<file path="src/rtl/dice_roll_engine.sv">
// -----------------------------------------------------------------------------
// dice_roll_engine
//
// Multi-channel dice roller. A shared prescaler produces a one-cycle roll tick
// every TICK_DIV clocks. Each channel has its own free-running 16-bit LFSR and
// a small FSM (IDLE / ROLLING / HELD / LOCK). A channel whose start key is held
// draws a new face value 1..FACES on every tick. A global finish level locks
// every channel, keeping its value. The sum of all dice is registered one cycle
// behind the dice values.
//
// Ports
//   clk      in   system clock (1 kHz nominal)
//   rst_n    in   asynchronous active-low reset
//   start    in   [N_CH]     per-channel roll request (level, debounced)
//   finish   in   1          global lock request (level)
//   dice     out  [N_CH*W]   packed die values, channel i at [i*W +: W]; 0 = never rolled
//   rolling  out  [N_CH]     channel is in ROLLING
//   held     out  [N_CH]     channel is in HELD
//   locked   out  1          finish lock active (registered finish)
//   tick     out  1          one-cycle pulse at each roll tick
//   clk_div  out  1          square wave toggling on every tick
//   sum      out  [W+clog2(N_CH+1)]  registered sum of all dice
// -----------------------------------------------------------------------------
module dice_roll_engine #(
    parameter int          N_CH     = 2,
    parameter int          W        = 4,
    parameter int          FACES    = 6,
    parameter int          TICK_DIV = 200,
    parameter logic [15:0] SEED     = 16'hACE1
) (
    input  logic                            clk,
    input  logic                            rst_n,
    input  logic [N_CH-1:0]                 start,
    input  logic                            finish,
    output logic [N_CH*W-1:0]               dice,
    output logic [N_CH-1:0]                 rolling,
    output logic [N_CH-1:0]                 held,
    output logic                            locked,
    output logic                            tick,
    output logic                            clk_div,
    output logic [W+$clog2(N_CH+1)-1:0]     sum
);

    localparam int             CW       = $clog2(TICK_DIV);
    localparam int             SW       = W + $clog2(N_CH + 1);
    localparam logic [CW-1:0]  CNT_LAST = CW'(TICK_DIV - 1);

    typedef enum logic [1:0] {
        ST_IDLE = 2'd0,
        ST_ROLL = 2'd1,
        ST_HELD = 2'd2,
        ST_LOCK = 2'd3
    } state_t;

    // Per-channel seed; an all-zero seed would freeze the LFSR, so it is
    // replaced with 1.
    function automatic logic [15:0] seed_of(input int ch);
        logic [15:0] s;
        s = SEED ^ 16'(ch * 32'h0000_1F35);
        if (s == 16'h0000) begin
            s = 16'h0001;
        end else begin
            s = s;
        end
        return s;
    endfunction

    // One shift of the Fibonacci LFSR (taps 16,14,13,11).
    function automatic logic [15:0] lfsr_next(input logic [15:0] l);
        return {l[14:0], l[15] ^ l[13] ^ l[12] ^ l[10]};
    endfunction

    // Map the low LFSR byte onto a face value 1..FACES.
    function automatic logic [W-1:0] draw(input logic [15:0] l);
        logic [7:0] r;
        r = (l[7:0] % 8'(FACES)) + 8'd1;
        return W'(r);
    endfunction

    logic [CW-1:0]              cnt_r;
    logic [CW-1:0]              cnt_nxt_s;
    logic                       tick_r;
    logic                       clk_div_r;
    logic                       locked_r;
    logic [N_CH-1:0][15:0]      lfsr_r;
    logic [N_CH-1:0][W-1:0]     dice_r;
    logic [N_CH-1:0][W-1:0]     dice_nxt_s;
    state_t                     state_r     [N_CH];
    state_t                     state_nxt_s [N_CH];
    logic [N_CH-1:0]            rolling_r;
    logic [N_CH-1:0]            held_r;
    logic [SW-1:0]              sum_r;
    logic [SW-1:0]              sum_s;

    // Prescaler next count: wraps from TICK_DIV-1 straight to 0.
    always_comb begin
        if (cnt_r == CNT_LAST) begin
            cnt_nxt_s = '0;
        end else begin
            cnt_nxt_s = cnt_r + CW'(1);
        end
    end

    // Per-channel next state and next die value; finish overrides everything,
    // including a tick arriving on the same edge.
    always_comb begin
        for (int i = 0; i < N_CH; i++) begin
            state_nxt_s[i] = state_r[i];
            dice_nxt_s[i]  = dice_r[i];
            if (finish) begin
                state_nxt_s[i] = ST_LOCK;
            end else begin
                case (state_r[i])
                    ST_IDLE: begin
                        if (start[i]) begin
                            state_nxt_s[i] = ST_ROLL;
                        end else begin
                            state_nxt_s[i] = ST_IDLE;
                        end
                    end
                    ST_ROLL: begin
                        // The draw uses the LFSR value before this edge's shift.
                        if (tick_r) begin
                            dice_nxt_s[i] = draw(lfsr_r[i]);
                        end else begin
                            dice_nxt_s[i] = dice_r[i];
                        end
                        if (!start[i]) begin
                            state_nxt_s[i] = ST_HELD;
                        end else begin
                            state_nxt_s[i] = ST_ROLL;
                        end
                    end
                    ST_HELD: begin
                        if (start[i]) begin
                            state_nxt_s[i] = ST_ROLL;
                        end else begin
                            state_nxt_s[i] = ST_HELD;
                        end
                    end
                    ST_LOCK: begin
                        // A channel that never drew a value returns to IDLE.
                        if (dice_r[i] != '0) begin
                            state_nxt_s[i] = ST_HELD;
                        end else begin
                            state_nxt_s[i] = ST_IDLE;
                        end
                    end
                    default: begin
                        state_nxt_s[i] = ST_IDLE;
                    end
                endcase
            end
        end
    end

    // Combinational sum of the currently registered dice values.
    always_comb begin
        sum_s = '0;
        for (int i = 0; i < N_CH; i++) begin
            sum_s = sum_s + SW'(dice_r[i]);
        end
    end

    // Prescaler, tick pulse, divided clock, lock flag and registered sum.
    always_ff @(posedge clk or negedge rst_n) begin
        if (!rst_n) begin
            cnt_r     <= '0;
            tick_r    <= 1'b0;
            clk_div_r <= 1'b0;
            locked_r  <= 1'b0;
            sum_r     <= '0;
        end else begin
            cnt_r     <= cnt_nxt_s;
            tick_r    <= (cnt_nxt_s == CNT_LAST);
            if (tick_r) begin
                clk_div_r <= ~clk_div_r;
            end
            locked_r  <= finish;
            sum_r     <= sum_s;
        end
    end

    // Channel FSMs, LFSRs and die values with registered status decodes.
    always_ff @(posedge clk or negedge rst_n) begin
        if (!rst_n) begin
            for (int i = 0; i < N_CH; i++) begin
                lfsr_r[i]    <= seed_of(i);
                dice_r[i]    <= '0;
                state_r[i]   <= ST_IDLE;
                rolling_r[i] <= 1'b0;
                held_r[i]    <= 1'b0;
            end
        end else begin
            for (int i = 0; i < N_CH; i++) begin
                lfsr_r[i]    <= lfsr_next(lfsr_r[i]);
                dice_r[i]    <= dice_nxt_s[i];
                state_r[i]   <= state_nxt_s[i];
                rolling_r[i] <= (state_nxt_s[i] == ST_ROLL);
                held_r[i]    <= (state_nxt_s[i] == ST_HELD);
            end
        end
    end

    assign dice    = dice_r;
    assign rolling = rolling_r;
    assign held    = held_r;
    assign locked  = locked_r;
    assign tick    = tick_r;
    assign clk_div = clk_div_r;
    assign sum     = sum_r;

endmodule

</file>
<file path="config.mk">
export PLATFORM = ihp-sg13g2
export DESIGN_NAME = dice_roll_engine
export DESIGN_NICKNAME = d
export VERILOG_FILES = /design/src/rtl/dice_roll_engine.sv
export SDC_FILE = /design/constraint.sdc
export NUM_CORES = 1
export LEC_CHECK = 0
export ABC_AREA = 1
export BUFFER_PORTS_ARGS = -buffer_cell sg13g2_buf_2
export CAP_MARGIN = 5
export CELL_PAD_IN_SITES_DETAIL_PLACEMENT = 0
export CELL_PAD_IN_SITES_GLOBAL_PLACEMENT = 1
export CORE_UTILIZATION = 40
export DETAILED_ROUTE_END_ITERATION = 12
export PLACE_DENSITY_LB_ADDON = 0.1
export SYNTH_ARGS = -nofsm -noshare
export SYNTH_HDL_FRONTEND = slang
export SYNTH_SLANG_ARGS = --single-unit
</file>
<file path="constraint.sdc">
create_clock -name clk -period 1.5 [get_ports clk]
set_clock_uncertainty 0.2 [all_clocks]
set_input_delay 0.075 -clock clk [delete_from_list [all_inputs] [get_ports clk]]
set_output_delay 0.075 -clock clk [all_outputs]
set_load 0.03 [all_outputs]
</file>
After elaboration in Yosys (flattened, before gate mapping)
Index checks and enable logic that the tools add are counted.
- add/sub/neg operators: 4
- divide/modulo/power cells: 2
- equal/unequal tests: 12
- multiplexer cells: 11
- bitwise operators: 8
- reductions and logical operators: 8
- operator list (kind ; number):
    equality test 8 bit, second input constant ; 2
    remainder unit 8 x 3 -> 8 bit, second input constant ; 2
    equality test 2 bit, second input constant ; 6
    two-way mux 2 bit ; 6
    case mux 2 bit (3 select lines) ; 2
    adder 4 x 1 -> 4 bit, second input constant ; 2
    adder 8 x 1 -> 8 bit, second input constant ; 1
    equality test 2 x 1 -> 1 bit, second input constant ; 4
    two-way mux 8 bit ; 1
    nonzero test 4 bit ; 2
    AND reduction 3 bit ; 2
    bitwise XOR 1 bit ; 6
    adder 4 x 4 -> 5 bit ; 1
    logical NOT 2 bit ; 2
    OR reduction 2 bit ; 2
    two-way mux 1 bit ; 2
    inverter 1 bit ; 2
- register bits after elaboration: 64
- bits of input ports: 5
- output and inout port bits: 21
- logic and storage cells: 58

Depth between registers and ports, before layout
Gate-level depths: netlist of the first run.
- depth in word-level cells: 5
- gate-level depth with buffers: 17
- gate-level depth less buffers: 17

Least setup slack after synthesis of the first run
OpenSTA, ideal clock, no wires.
- path type: register to register
- start: register lfsr_r[7] (netlist name)
- end: register dice_r (netlist bit dice[2])
- library setup time: 0.117 ns
- arrival: 1.023 ns
- required time: 1.183 ns
- path slack: 0.160 ns
- stages on the path, launching flop included: 14
- path buffers: 0
- clock period less this slack: 1.340 ns
- cell sequence: dfrbpq_1 > inv_4 > nand3_1 > nand3_1 > o21ai_1 > a21oi_1 > nor2_2 > nand2b_2 > inv_2 > nand2_2 > nand2_2 > nand2_2 > nand2_2 > nand2_2
- longest elaborated chain between the ends: 2
- ends and longest elaborated chain (element ; line ; text):
    start: declaration ; 85 ; logic [N_CH-1:0][15:0] lfsr_r;
    start signal: indexed assignment ; 188 ; lfsr_r[i] <= seed_of(i);
    start signal: indexed assignment ; 196 ; lfsr_r[i] <= lfsr_next(lfsr_r[i]);
    remainder unit 8 x 3 -> 8 bit ; 76 ; r = (l[7:0] % 8'(FACES)) + 8'd1;
    adder 4 x 1 -> 4 bit ; 76 ;
    end signal: indexed assignment ; 197 ; dice_r[i] <= dice_nxt_s[i];
    end: declaration ; 86 ; logic [N_CH-1:0][W-1:0] dice_r;
No other way between the ends.
A chain may end at the register's enable or synchronous reset.

Worst setup path in the final report of the first run
- start: register lfsr_r[5] (netlist name)
- end: register dice_r (netlist bit dice[2])
Same word-level chain as after synthesis.

==> flow_summary_export.csv, run 1 <==
group,metric,value,unit
die,die_w,143.5,um
die,core,11430,um2
finish,nNetsFinal,320,
finish,fillCellCount,668,
logic_synthesis,synthTopCellsByCount,"dfrbpq_1 (62), nand2_1 (38), inv_1 (34)",
routing,avgViaCountPerCell,5.178,
routing,num_vias,1631,
routing,drt_iter0_drc,61,
die,die_area,20600,um2
pwr,share_seq_of_total_power,62.4,%
logic_synthesis,syn_inst,251,
worst_setup_path,worstSetupPathType,"reg -> reg",
cts,htreeDepth,4,
finish,drive_gt1_share,29.21,%
timing,post-route-period-util,98.05,%
finish,syn2layout_area_growth,18.02,%
logic_synthesis,syn_area_per_cell,18.77,um2
logic_synthesis,synth.most_common_cell,"dfrbpq_1",
logic_synthesis,yosys_warnings,1,
pwr,clockPowerShare,35.5,%
routing,drt-metal2-wl,3294,um
routing,avgRoutedWirePerCell,19.39,um
logic_synthesis,synth.top_cell.area_share,64.46,%
pwr,power_density,627.4,nW/um2
worst_setup_path,cp.required,1.51,ns
finish,layout.cells.non_filler,315,
cts,cts_tree,"done",
finish,final_core_utilization,48.65,%
routing,top_layer,"Metal4",
cts,root_buffer,"buf_4",
die,fp-row-count,28,
cts,clock_latency,0.33,ns
logic_synthesis,syn_area,4712,um2
global_routing,grt.overflow.total,0,
pwr,internal_power,3.001,mW
global_routing,grt_max_degree,17,
cts,cts_buffer_depth,2,
timing,drv_fanout,1,
cts,clk_transition_reported_paths,0.03,ns
pwr,switchingPower,0.4878,mW
logic_synthesis,yosysSeqAreaShare,64.46,%
pwr,vdd_ir_drop_max,5.101,mV
place,port-buffer-count,22,
logic_synthesis,yosysUniqueCellTypes,26,
timing,hold_slack,0.001148,ns
timing,setup_violations,0,
routing,drc,0,
global_routing,grt_pass1_wl,9885,um
routing,drt_first_pass_iters,4,
die,nWellTaps,0,
global_routing,antenna_found_initial,0,
pwr,p_total,3.489,mW
global_routing,grt_usage,4.533,%
timing,max_freq,0.6799,GHz
die,die_h,143.5,um
run_status,outcome,"finished with violations",
routing,totalWireLength,6108,um
place,dp_cells,286,
logic_synthesis,synthTopCellsByArea,"dfrbpq_1 (64%), nand2_1 (5.9%), nand2_2 (5.3%)",
routing,wl_metal3,2798,um
worst_setup_path,critPathLaunchType,"flop",
place,hpwl,4384,um
die,start_util,41.22,%
die,ioPinCount,26,
place,globalplace.congestion,0.4685,
min_path,hold_path.class,"reg -> reg",
run_status,violations,"max-fanout violations",
global_routing,grt_pass1_vias,1715,
timing,period_needed,1.471,ns
finish,antennaDiodeCount,0,
timing,finalSetupTns,0,ns
routing,route.metal4.wl,15,um
pwr,switching_share,13.98,%
worst_setup_path,cp_max_fo,3,
timing,max-slew-margin-rel,91.83,%
cts,clock_sinks,62,
cts,cts_buffers,17,
logic_synthesis,yosys.area.top_type,"dfrbpq_1",
pwr,p_leak,398.1,nW
timing,tightest_slew,0.2049,ns
routing,ant_nets,0,
logic_synthesis,yosys_register_bits,62,
worst_setup_path,end_kind,"flop",
flow_run,cap_violations,0,
logic_synthesis,ys_dominant_reg_cell,"dfrbpq_1",
worst_setup_path,crit_arrival,1.49,ns
timing,rsz0062_at_grt,"yes",
pwr,combinationalPowerShare,2.2,%
timing,finalHoldViolCount,0,
timing,slew_violations,0,
[power groups by stage]
stage                     logic, mW  clock network (mW)  registers [mW]
after global placement       0.0701                   0            2.19
final                        0.0754                1.24            2.18
after floorplan              0.0195                   0            2.20
after detailed placement     0.0706                   0            2.19
after global routing         0.0850                1.34            2.18
after CTS                    0.0775                1.27            2.17
[final cells by class]
cell class              instances  area [um2]  share of cell area, %
multi-input cells             143        1421                  25.55
repair buffers                 45       415.5                  7.471
clock buffers                  17       391.9                  7.047
tie cells                       4       29.03                 0.5220
inverters                      42       248.6                  4.470
flip-flops and latches         62        3045                  54.75
clock inverters                 2       10.89                 0.1958
[registers in the layout, indices dropped and copies added (netlist names)]
register / count
state_r: 4
rolling: 2
locked: 1
cnt_r: 8
clk_div: 1
dice: 6
lfsr_r: 32
tick: 1
held: 2
sum: 5
[worst max-delay path: stages (launching register included)]
cell and delay [ns]:
dfrbpq_2 0.19, inv_2 0.03, nand3_1 0.12, buf_1 0.10, nand2_1 0.05, o21ai_1 0.09, a21oi_1 0.15, nor2_2 0.07
nand2b_2 0.13, inv_2 0.03, nand2_2 0.04, nand2_2 0.04, nand2_2 0.05, nand2_2 0.03, nand2_2 0.03
[path summary, 6_finish.rpt]
check	startpoint	to	slack, ns	depth (start not counted)
max	lfsr_r[5]	dice[2]	0.03	14
min	lfsr_r[24]	lfsr_r[25]	0.001	0
max reg2reg	lfsr_r[5]	dice[2]	0.03	14
min reg2reg	lfsr_r[24]	lfsr_r[25]	0.001	0
max in group asynchronous	rst_n	dice[6]	0.53	4
min in group asynchronous	rst_n	lfsr_r[5]	0.12	2
[kinds of logic (layout without fill, tap and decap cells)]
group                  Yosys count  in the layout  synth area share (%)
other                            1              4                0.1540
buffers and inverters           45            106                 5.699
multiplexers                     1              1                0.3851
AND/OR/NAND/NOR                110            110                 20.87
flip-flops                      62             62                 64.46
XOR/XNOR                        18             18                 5.545
AO/OA/AOI/OAI                   14             14                 2.888
[stage by stage]
step                setup slack [ns]  instance area, um2
detailed placement           0.04159                5010
global route                -0.09551                5561
global placement             0.04186                5010
finish                       0.02923                5561
CTS                          0.02390                5494
floorplan                     0.1595                4734
[layer usage]
layer / vias up / track usage [%]
Metal1: 945 / -
Metal2: 678 / 11.06
Metal3: 8 / 7.467
Metal4: 0 / 0
Metal5: - / 0
[cells in the final DEF (no fill, tap or decap), types with 7 or more instances in the layout]
cell,count
nand2_1,34
xnor2_1,9
buf_1,16
buf_8,16
xor2_1,9
nand2_2,27
nand3_1,16
dfrbpq_1,58
nor2_1,7
inv_1,35
inv_2,8
buf_2,24
o21ai_1,8
[repair_timing]
| item | in CTS | in global routing |
|---|---|---|
| endpoints found under the setup margin | 0 | 5 |
| resized for setup | 0 | 11 |
| hold endpoints to repair | 29 | 0 |
| hold buffers | 5 | 0 |
| setup buffers | 0 | 5 |
No activity file was read; power rests on OpenSTA's default activity.
==> run 2, diff against run 1 <==
==> constraint.sdc (replaced) <==
create_clock -name clk -period 1.2 [get_ports clk]
set_clock_uncertainty 0.2 [all_clocks]
set_input_delay 0.06 -clock clk [delete_from_list [all_inputs] [get_ports clk]]
set_output_delay 0.06 -clock clk [all_outputs]
set_load 0.03 [all_outputs]
==> run 2 against run 1 <==
The flow finishes with violations (max-fanout violations, negative setup slack). Sequential cell count is the same. Largest cell class unchanged. Clock power increased by 34%. Fmax increased by 0.65%. Sequential share of layout area down 2.2 points. Non-clock buffer count up 21. Largest power group unchanged. Clock-buffer cell count grew 9.
==> flow_summary_export.csv, run 2 (same netlist as run 1, synthesis figures left out) <==
group,metric,value,unit
die,start_util,41.22,%
routing,drt_iter0_drc,40,
global_routing,antenna_found_initial,0,
cts,cts_buffers,17,
timing,slew_violations,0,
place,globalplace.congestion,0.4729,
place,hpwl,4511,um
global_routing,grt.overflow.total,0,
place,dp_cells,307,
finish,final_cell_mix,"dfrbpq_1 (54), buf_1 (43), nand2_1 (36)",
worst_setup_path,worstSetupPathType,"reg -> reg",
finish,nNetsFinal,341,
finish,fillCellCount,660,
timing,tightest_slew,0.2032,ns
cts,root_buffer,"buf_4",
timing,setup_violations,4,
die,die_area,20600,um2
routing,drt_first_pass_iters,4,
die,core,11430,um2
pwr,power_density,771.3,nW/um2
die,die_h,143.5,um
global_routing,grt_usage,4.593,%
routing,ant_nets,0,
worst_setup_path,critPathMaxStageDelay,0.20,ns
global_routing,grt_max_degree,17,
worst_setup_path,reg2regPathDepth,14,
routing,totalWireLength,6098,um
finish,final_common_cell,"dfrbpq_1",
cts,htreeDepth,4,
worst_setup_path,crit_slowest_cell,"dfrbpq_2",
finish,drive_gt1_share,29.28,%
cts,clock_latency,0.33,ns
worst_setup_path,end_kind,"flop",
die,nWellTaps,0,
min_path,min_path_cells,0,
worst_setup_path,critPathLaunchType,"flop",
worst_setup_path,crit_arrival,1.47,ns
finish,largest_register,"lfsr_r",
min_path,hold_path.class,"reg -> reg",
routing,drc,0,
global_routing,grt_pass1_vias,1849,
timing,max_freq,0.6843,GHz
timing,max-slew-margin-rel,91.89,%
timing,period_needed,1.461,ns
finish,largest_reg_flops,32,
pwr,p_leak,386.6,nW
die,ioPinCount,26,
cts,clock_sinks,62,
min_path,hold_start,"lfsr_r[24]",
routing,avgViaCountPerCell,5.038,
finish,layout.cells.non_filler,345,
finish,syn2layout_area_growth,23.33,%
timing,drv_fanout,1,
worst_setup_path,cp_cell_sequence,"inv_4, nand3_1, nand3_1, nand3_1, buf_1, nor2_1, a21oi_2, nor2_2, nor2_2, nand2_2, nand3_1, nand2_2, nand2_2, nand2_2",
timing,finalHoldViolCount,0,
run_status,outcome,"finished with violations",
worst_setup_path,cp.required,1.21,ns
finish,final_core_utilization,50.84,%
routing,avgRoutedWirePerCell,17.68,um
cts,cts_buffer_depth,2,
worst_setup_path,reg2reg_from,"lfsr_r[7]",
worst_setup_path,r2r_setup_slack,-0.26,ns
run_status,violations,"max-fanout violations, negative setup slack",
die,fp-row-count,28,
min_path,hold_end,"lfsr_r[25]",
timing,fin_ws,-0.2613,ns
cts,clk_transition_reported_paths,0.03,ns
finish,antennaDiodeCount,0,
worst_setup_path,cp_max_fo,3,
die,die_w,143.5,um
routing,num_vias,1738,
flow_run,cap_violations,0,
place,port-buffer-count,22,
worst_setup_path,reg2reg_to,"dice[2]",
pwr,vdd_ir_drop_max,5.991,mV
timing,post-route-period-util,121.8,%
global_routing,grt_pass1_wl,10250,um
timing,rsz0062_at_grt,"yes",
cts,cts_tree,"done",
timing,finalSetupTns,-0.9379,ns
## run 2: cell types whose count changed in the layout (fill, tap and decap cells not counted), moves of 2 or more
cell,delta
buf_1,+27
dfrbpq_1,-4
dfrbpq_2,+4
buf_2,+2
inv_1,-2
inv_2,+2
nand2_1,+2
nand2_2,-2
## run 2: cell type report
cell class,instances,area [um2],area share (%)
sequential,62,3052,52.51
multi-input combinational,143,1422,24.48
timing repair buffer,66,587.9,10.12
clock buffer,26,457.2,7.868
inverter,42,252.2,4.340
tie,4,29.03,0.4995
clock inverter,2,10.89,0.1873
## run 2: layer usage
| layer | vias to the layer above | track usage, % | wire [um] |
|---|---|---|---|
| Metal5 | - | 0 | 0 |
| Metal4 | 0 | 0 | 67 |
| Metal3 | 10 | 7.958 | 2935 |
| Metal2 | 735 | 10.70 | 3095 |
| Metal1 | 993 | - | - |
## run 2: report_power, final
| group | switching [mW] | internal (mW) |
|---|---|---|
| Combinational | 0.0625 | 0.0347 |
| Sequential | 0.00565 | 2.72 |
| Clock | 0.573 | 1.09 |
## run 2: worst max-delay path by stage
stage	start	endpoint	slack [ns]	cells past startpoint
floorplan	lfsr_r[7]	dice[2]	-0.13	15
global placement	lfsr_r[5]	dice[2]	-0.23	15
detailed placement	lfsr_r[7]	dice[2]	-0.23	13
CTS	lfsr_r[7]	dice[2]	-0.23	14
global route	lfsr_r[7]	dice[1]	-0.41	13
finish	lfsr_r[7]	dice[2]	-0.26	14
## run 2: critical path: cells and delay by family (launching register included)
kind / cells / cell delay (ns)
flops: 1 / 0.20
simple gates: 11 / 0.79
compound gates: 1 / 0.05
buf+inv: 2 / 0.12
## run 2: what timing repair did
item | CTS | global route
endpoints found under the setup margin | 5 | 5
setup buffers | 3 | 2
pin swaps | 3 | 4
endpoints found under the hold margin | 37 | 0
hold buffers | 5 | 0
resized for setup | 5 | 1
## run 2: metrics by stage
step	worst slack [ns]	power [mW]	hold slack, ns	cell area, um2
final	-0.2613	4.482	0.0003859	5812
after global routing	-0.4063	4.635	0.01084	5812
after CTS	-0.2339	4.531	0.007706	5793
after detailed placement	-0.2296	2.834	-0.01205	5211
after global placement	-0.2310	2.833	-0.01401	5211
after floorplan	-0.1307	2.779	-0.1078	4763
==> run 3, diff against run 2 <==
--- a/config.mk
+++ b/config.mk
@@ -13,6 +13,7 @@
 export CORE_UTILIZATION = 40
 export DETAILED_ROUTE_END_ITERATION = 12
 export PLACE_DENSITY_LB_ADDON = 0.1
+export RECOVER_POWER = 25
 export SYNTH_ARGS = -nofsm -noshare
 export SYNTH_HDL_FRONTEND = slang
 export SYNTH_SLANG_ARGS = --single-unit
==> run 3 against run 2 <==
The run still ends with max-fanout violations, negative setup slack unresolved. Die area unchanged. Critical path depth is the same. Non-clock buffer count stayed put. Worst setup slack about the same. Utilization is essentially flat. Sequential share of layout area about the same. Clock-buffer cell count unchanged. Fmax about the same. Combinational power barely moved. First-iteration DRC count unchanged. Global-route usage stayed put.
==> flow_summary_export.csv, run 3 (same netlist as run 1, synthesis figures left out) <==
group,metric,value,unit
die,core,11430,um2
pwr,vdd_ir_drop_max,5.991,mV
die,die_h,143.5,um
die,nWellTaps,0,
timing,fin_ws,-0.2613,ns
routing,totalWireLength,6100,um
global_routing,grt_max_degree,17,
cts,clock_sinks,62,
worst_setup_path,critPathLaunchType,"flop",
pwr,clockPowerShare,37.1,%
routing,drc,0,
cts,cts_tree,"done",
finish,layout.cells.non_filler,345,
cts,clock_latency,0.33,ns
flow_run,cap_violations,0,
finish,final_cell_mix,"dfrbpq_1 (55), buf_1 (44), nand2_1 (36)",
global_routing,antenna_found_initial,0,
timing,rsz0062_at_grt,"yes",
worst_setup_path,worstSetupPathType,"reg -> reg",
finish,final_common_cell,"dfrbpq_1",
die,ioPinCount,26,
die,fp-row-count,28,
pwr,switching_share,14.31,%
worst_setup_path,cp_max_fo,3,
worst_setup_path,end_kind,"flop",
finish,nNetsFinal,341,
timing,slew_violations,0,
timing,finalHoldViolCount,0,
timing,post-route-period-util,121.8,%
finish,syn2layout_area_growth,23.22,%
finish,largest_register,"lfsr_r",
cts,root_buffer,"buf_4",
place,port-buffer-count,22,
finish,largest_reg_flops,32,
cts,cts_buffers,17,
global_routing,grt_usage,4.593,%
timing,period_needed,1.461,ns
worst_setup_path,cp.required,1.21,ns
place,globalplace.congestion,0.4729,
finish,drive_gt1_share,28.41,%
run_status,violations,"max-fanout violations, negative setup slack",
min_path,hold_start,"lfsr_r[24]",
timing,max-slew-margin-rel,91.89,%
worst_setup_path,crit_slowest_cell,"dfrbpq_2",
pwr,p_leak,386.5,nW
cts,clk_transition_reported_paths,0.03,ns
run_status,outcome,"finished with violations",
global_routing,grt.overflow.total,0,
timing,finalSetupTns,-0.9606,ns
timing,drv_fanout,1,
routing,drt_iter0_drc,40,
finish,fillCellCount,661,
place,dp_cells,307,
finish,antennaDiodeCount,0,
timing,max_freq,0.6843,GHz
place,place_area,5211,um2
routing,drt_first_pass_iters,4,
die,start_util,41.22,%
finish,final_core_utilization,50.79,%
worst_setup_path,cp_cell_sequence,"inv_4, nand3_1, nand3_1, nand3_1, buf_1, nor2_1, a21oi_2, nor2_2, nor2_2, nand2_2, nand3_1, nand2_2, nand2_2, nand2_2",
finish,final_cell_area,5806,um2
min_path,hold_path.class,"reg -> reg",
pwr,share_seq_of_total_power,60.7,%
pwr,combinationalPowerShare,2.2,%
pwr,power_density,771.9,nW/um2
cts,htreeDepth,4,
routing,num_vias,1738,
die,die_area,20600,um2
worst_setup_path,reg2regPathDepth,14,
die,die_w,143.5,um
worst_setup_path,reg2reg_from,"lfsr_r[7]",
routing,avgRoutedWirePerCell,17.68,um
timing,setup_violations,4,
timing,hold_slack,0.0003820,ns
routing,avgViaCountPerCell,5.038,
worst_setup_path,crit_arrival,1.47,ns
place,hpwl,4511,um
worst_setup_path,critPathMaxStageDelay,0.20,ns
global_routing,grt_pass1_vias,1849,
routing,ant_nets,0,
pwr,switchingPower,0.6413,mW
worst_setup_path,critPathLaunch,"lfsr_r[7]",
min_path,min_path_cells,0,
timing,tightest_slew,0.2032,ns
global_routing,grt_pass1_wl,10250,um
cts,cts_buffer_depth,2,
pwr,internal_power,3.840,mW
==> run 3: changes by cell type in the layout (fill, tap and decap cells not counted) <==
cell and change:
buf_1 +1, inv_1 +1, inv_2 -1, buf_2 -1
dfrbpq_1 +1, dfrbpq_2 -1
==> run 3: path summary, 6_finish.rpt <==
check | end | slack (ns)
worst max-delay path | dice[2] | -0.26
worst min-delay path | lfsr_r[25] | 0.0004
worst max register to register | dice[2] | -0.26
worst min register to register | lfsr_r[25] | 0.0004
max in group asynchronous | lfsr_r[18] | 0.23
min in group asynchronous | lfsr_r[5] | 0.23
==> run 3: power groups by stage <==
stage / Combinational [mW] / Sequential, mW / Clock [mW]
floorplan: 0.0243 / 2.75 / 0
global placement: 0.0911 / 2.74 / 0
detailed placement: 0.0916 / 2.74 / 0
CTS: 0.100 / 2.72 / 1.71
global route: 0.109 / 2.72 / 1.81
finish: 0.0969 / 2.72 / 1.66
==> run 3: per-stage QoR <==
stage | power (mW) | worst slack, ns
finish | 4.482 | -0.2613
global route | 4.634 | -0.4063
CTS | 4.531 | -0.2339
detailed placement | 2.834 | -0.2296
global placement | 2.833 | -0.2310
floorplan | 2.779 | -0.1307
==> run 3: repair_timing <==
action                                  in CTS  in global routing
setup buffers                                3                  2
pin swaps                                    3                  4
endpoints found under the hold margin       37                  0
gates cloned                                 0                  0
hold buffers                                 5                  0
gates resized for setup                      5                  1
endpoints found under the setup margin       5                  5
==> run 3: critical path, delay by kind of cell (launching register included) <==
kind	cells	cell delay, ns
flip-flops	1	0.20
AND/OR/NAND/NOR	11	0.79
buffers and inverters	2	0.12
AO/OA/AOI/OAI	1	0.05
==> run 3: area by class of cell <==
class / count / area, um2 / area share, %
tie: 4 / 29.03 / 0.5000
multi-input combinational: 143 / 1422 / 24.50
sequential: 62 / 3050 / 52.53
clock buffer: 26 / 457.2 / 7.875
clock inverter: 2 / 10.89 / 0.1875
timing repair buffer: 66 / 586.1 / 10.09
inverter: 42 / 250.4 / 4.312
==> run 3: metal layers <==
layer   track usage (%)  routed length [um]  vias to the layer above
Metal1                -                   -                      993
Metal2            10.70                3097                      735
Metal3            7.958                2936                       10
Metal4                0                  67                        0
Metal5                0                   0                        -
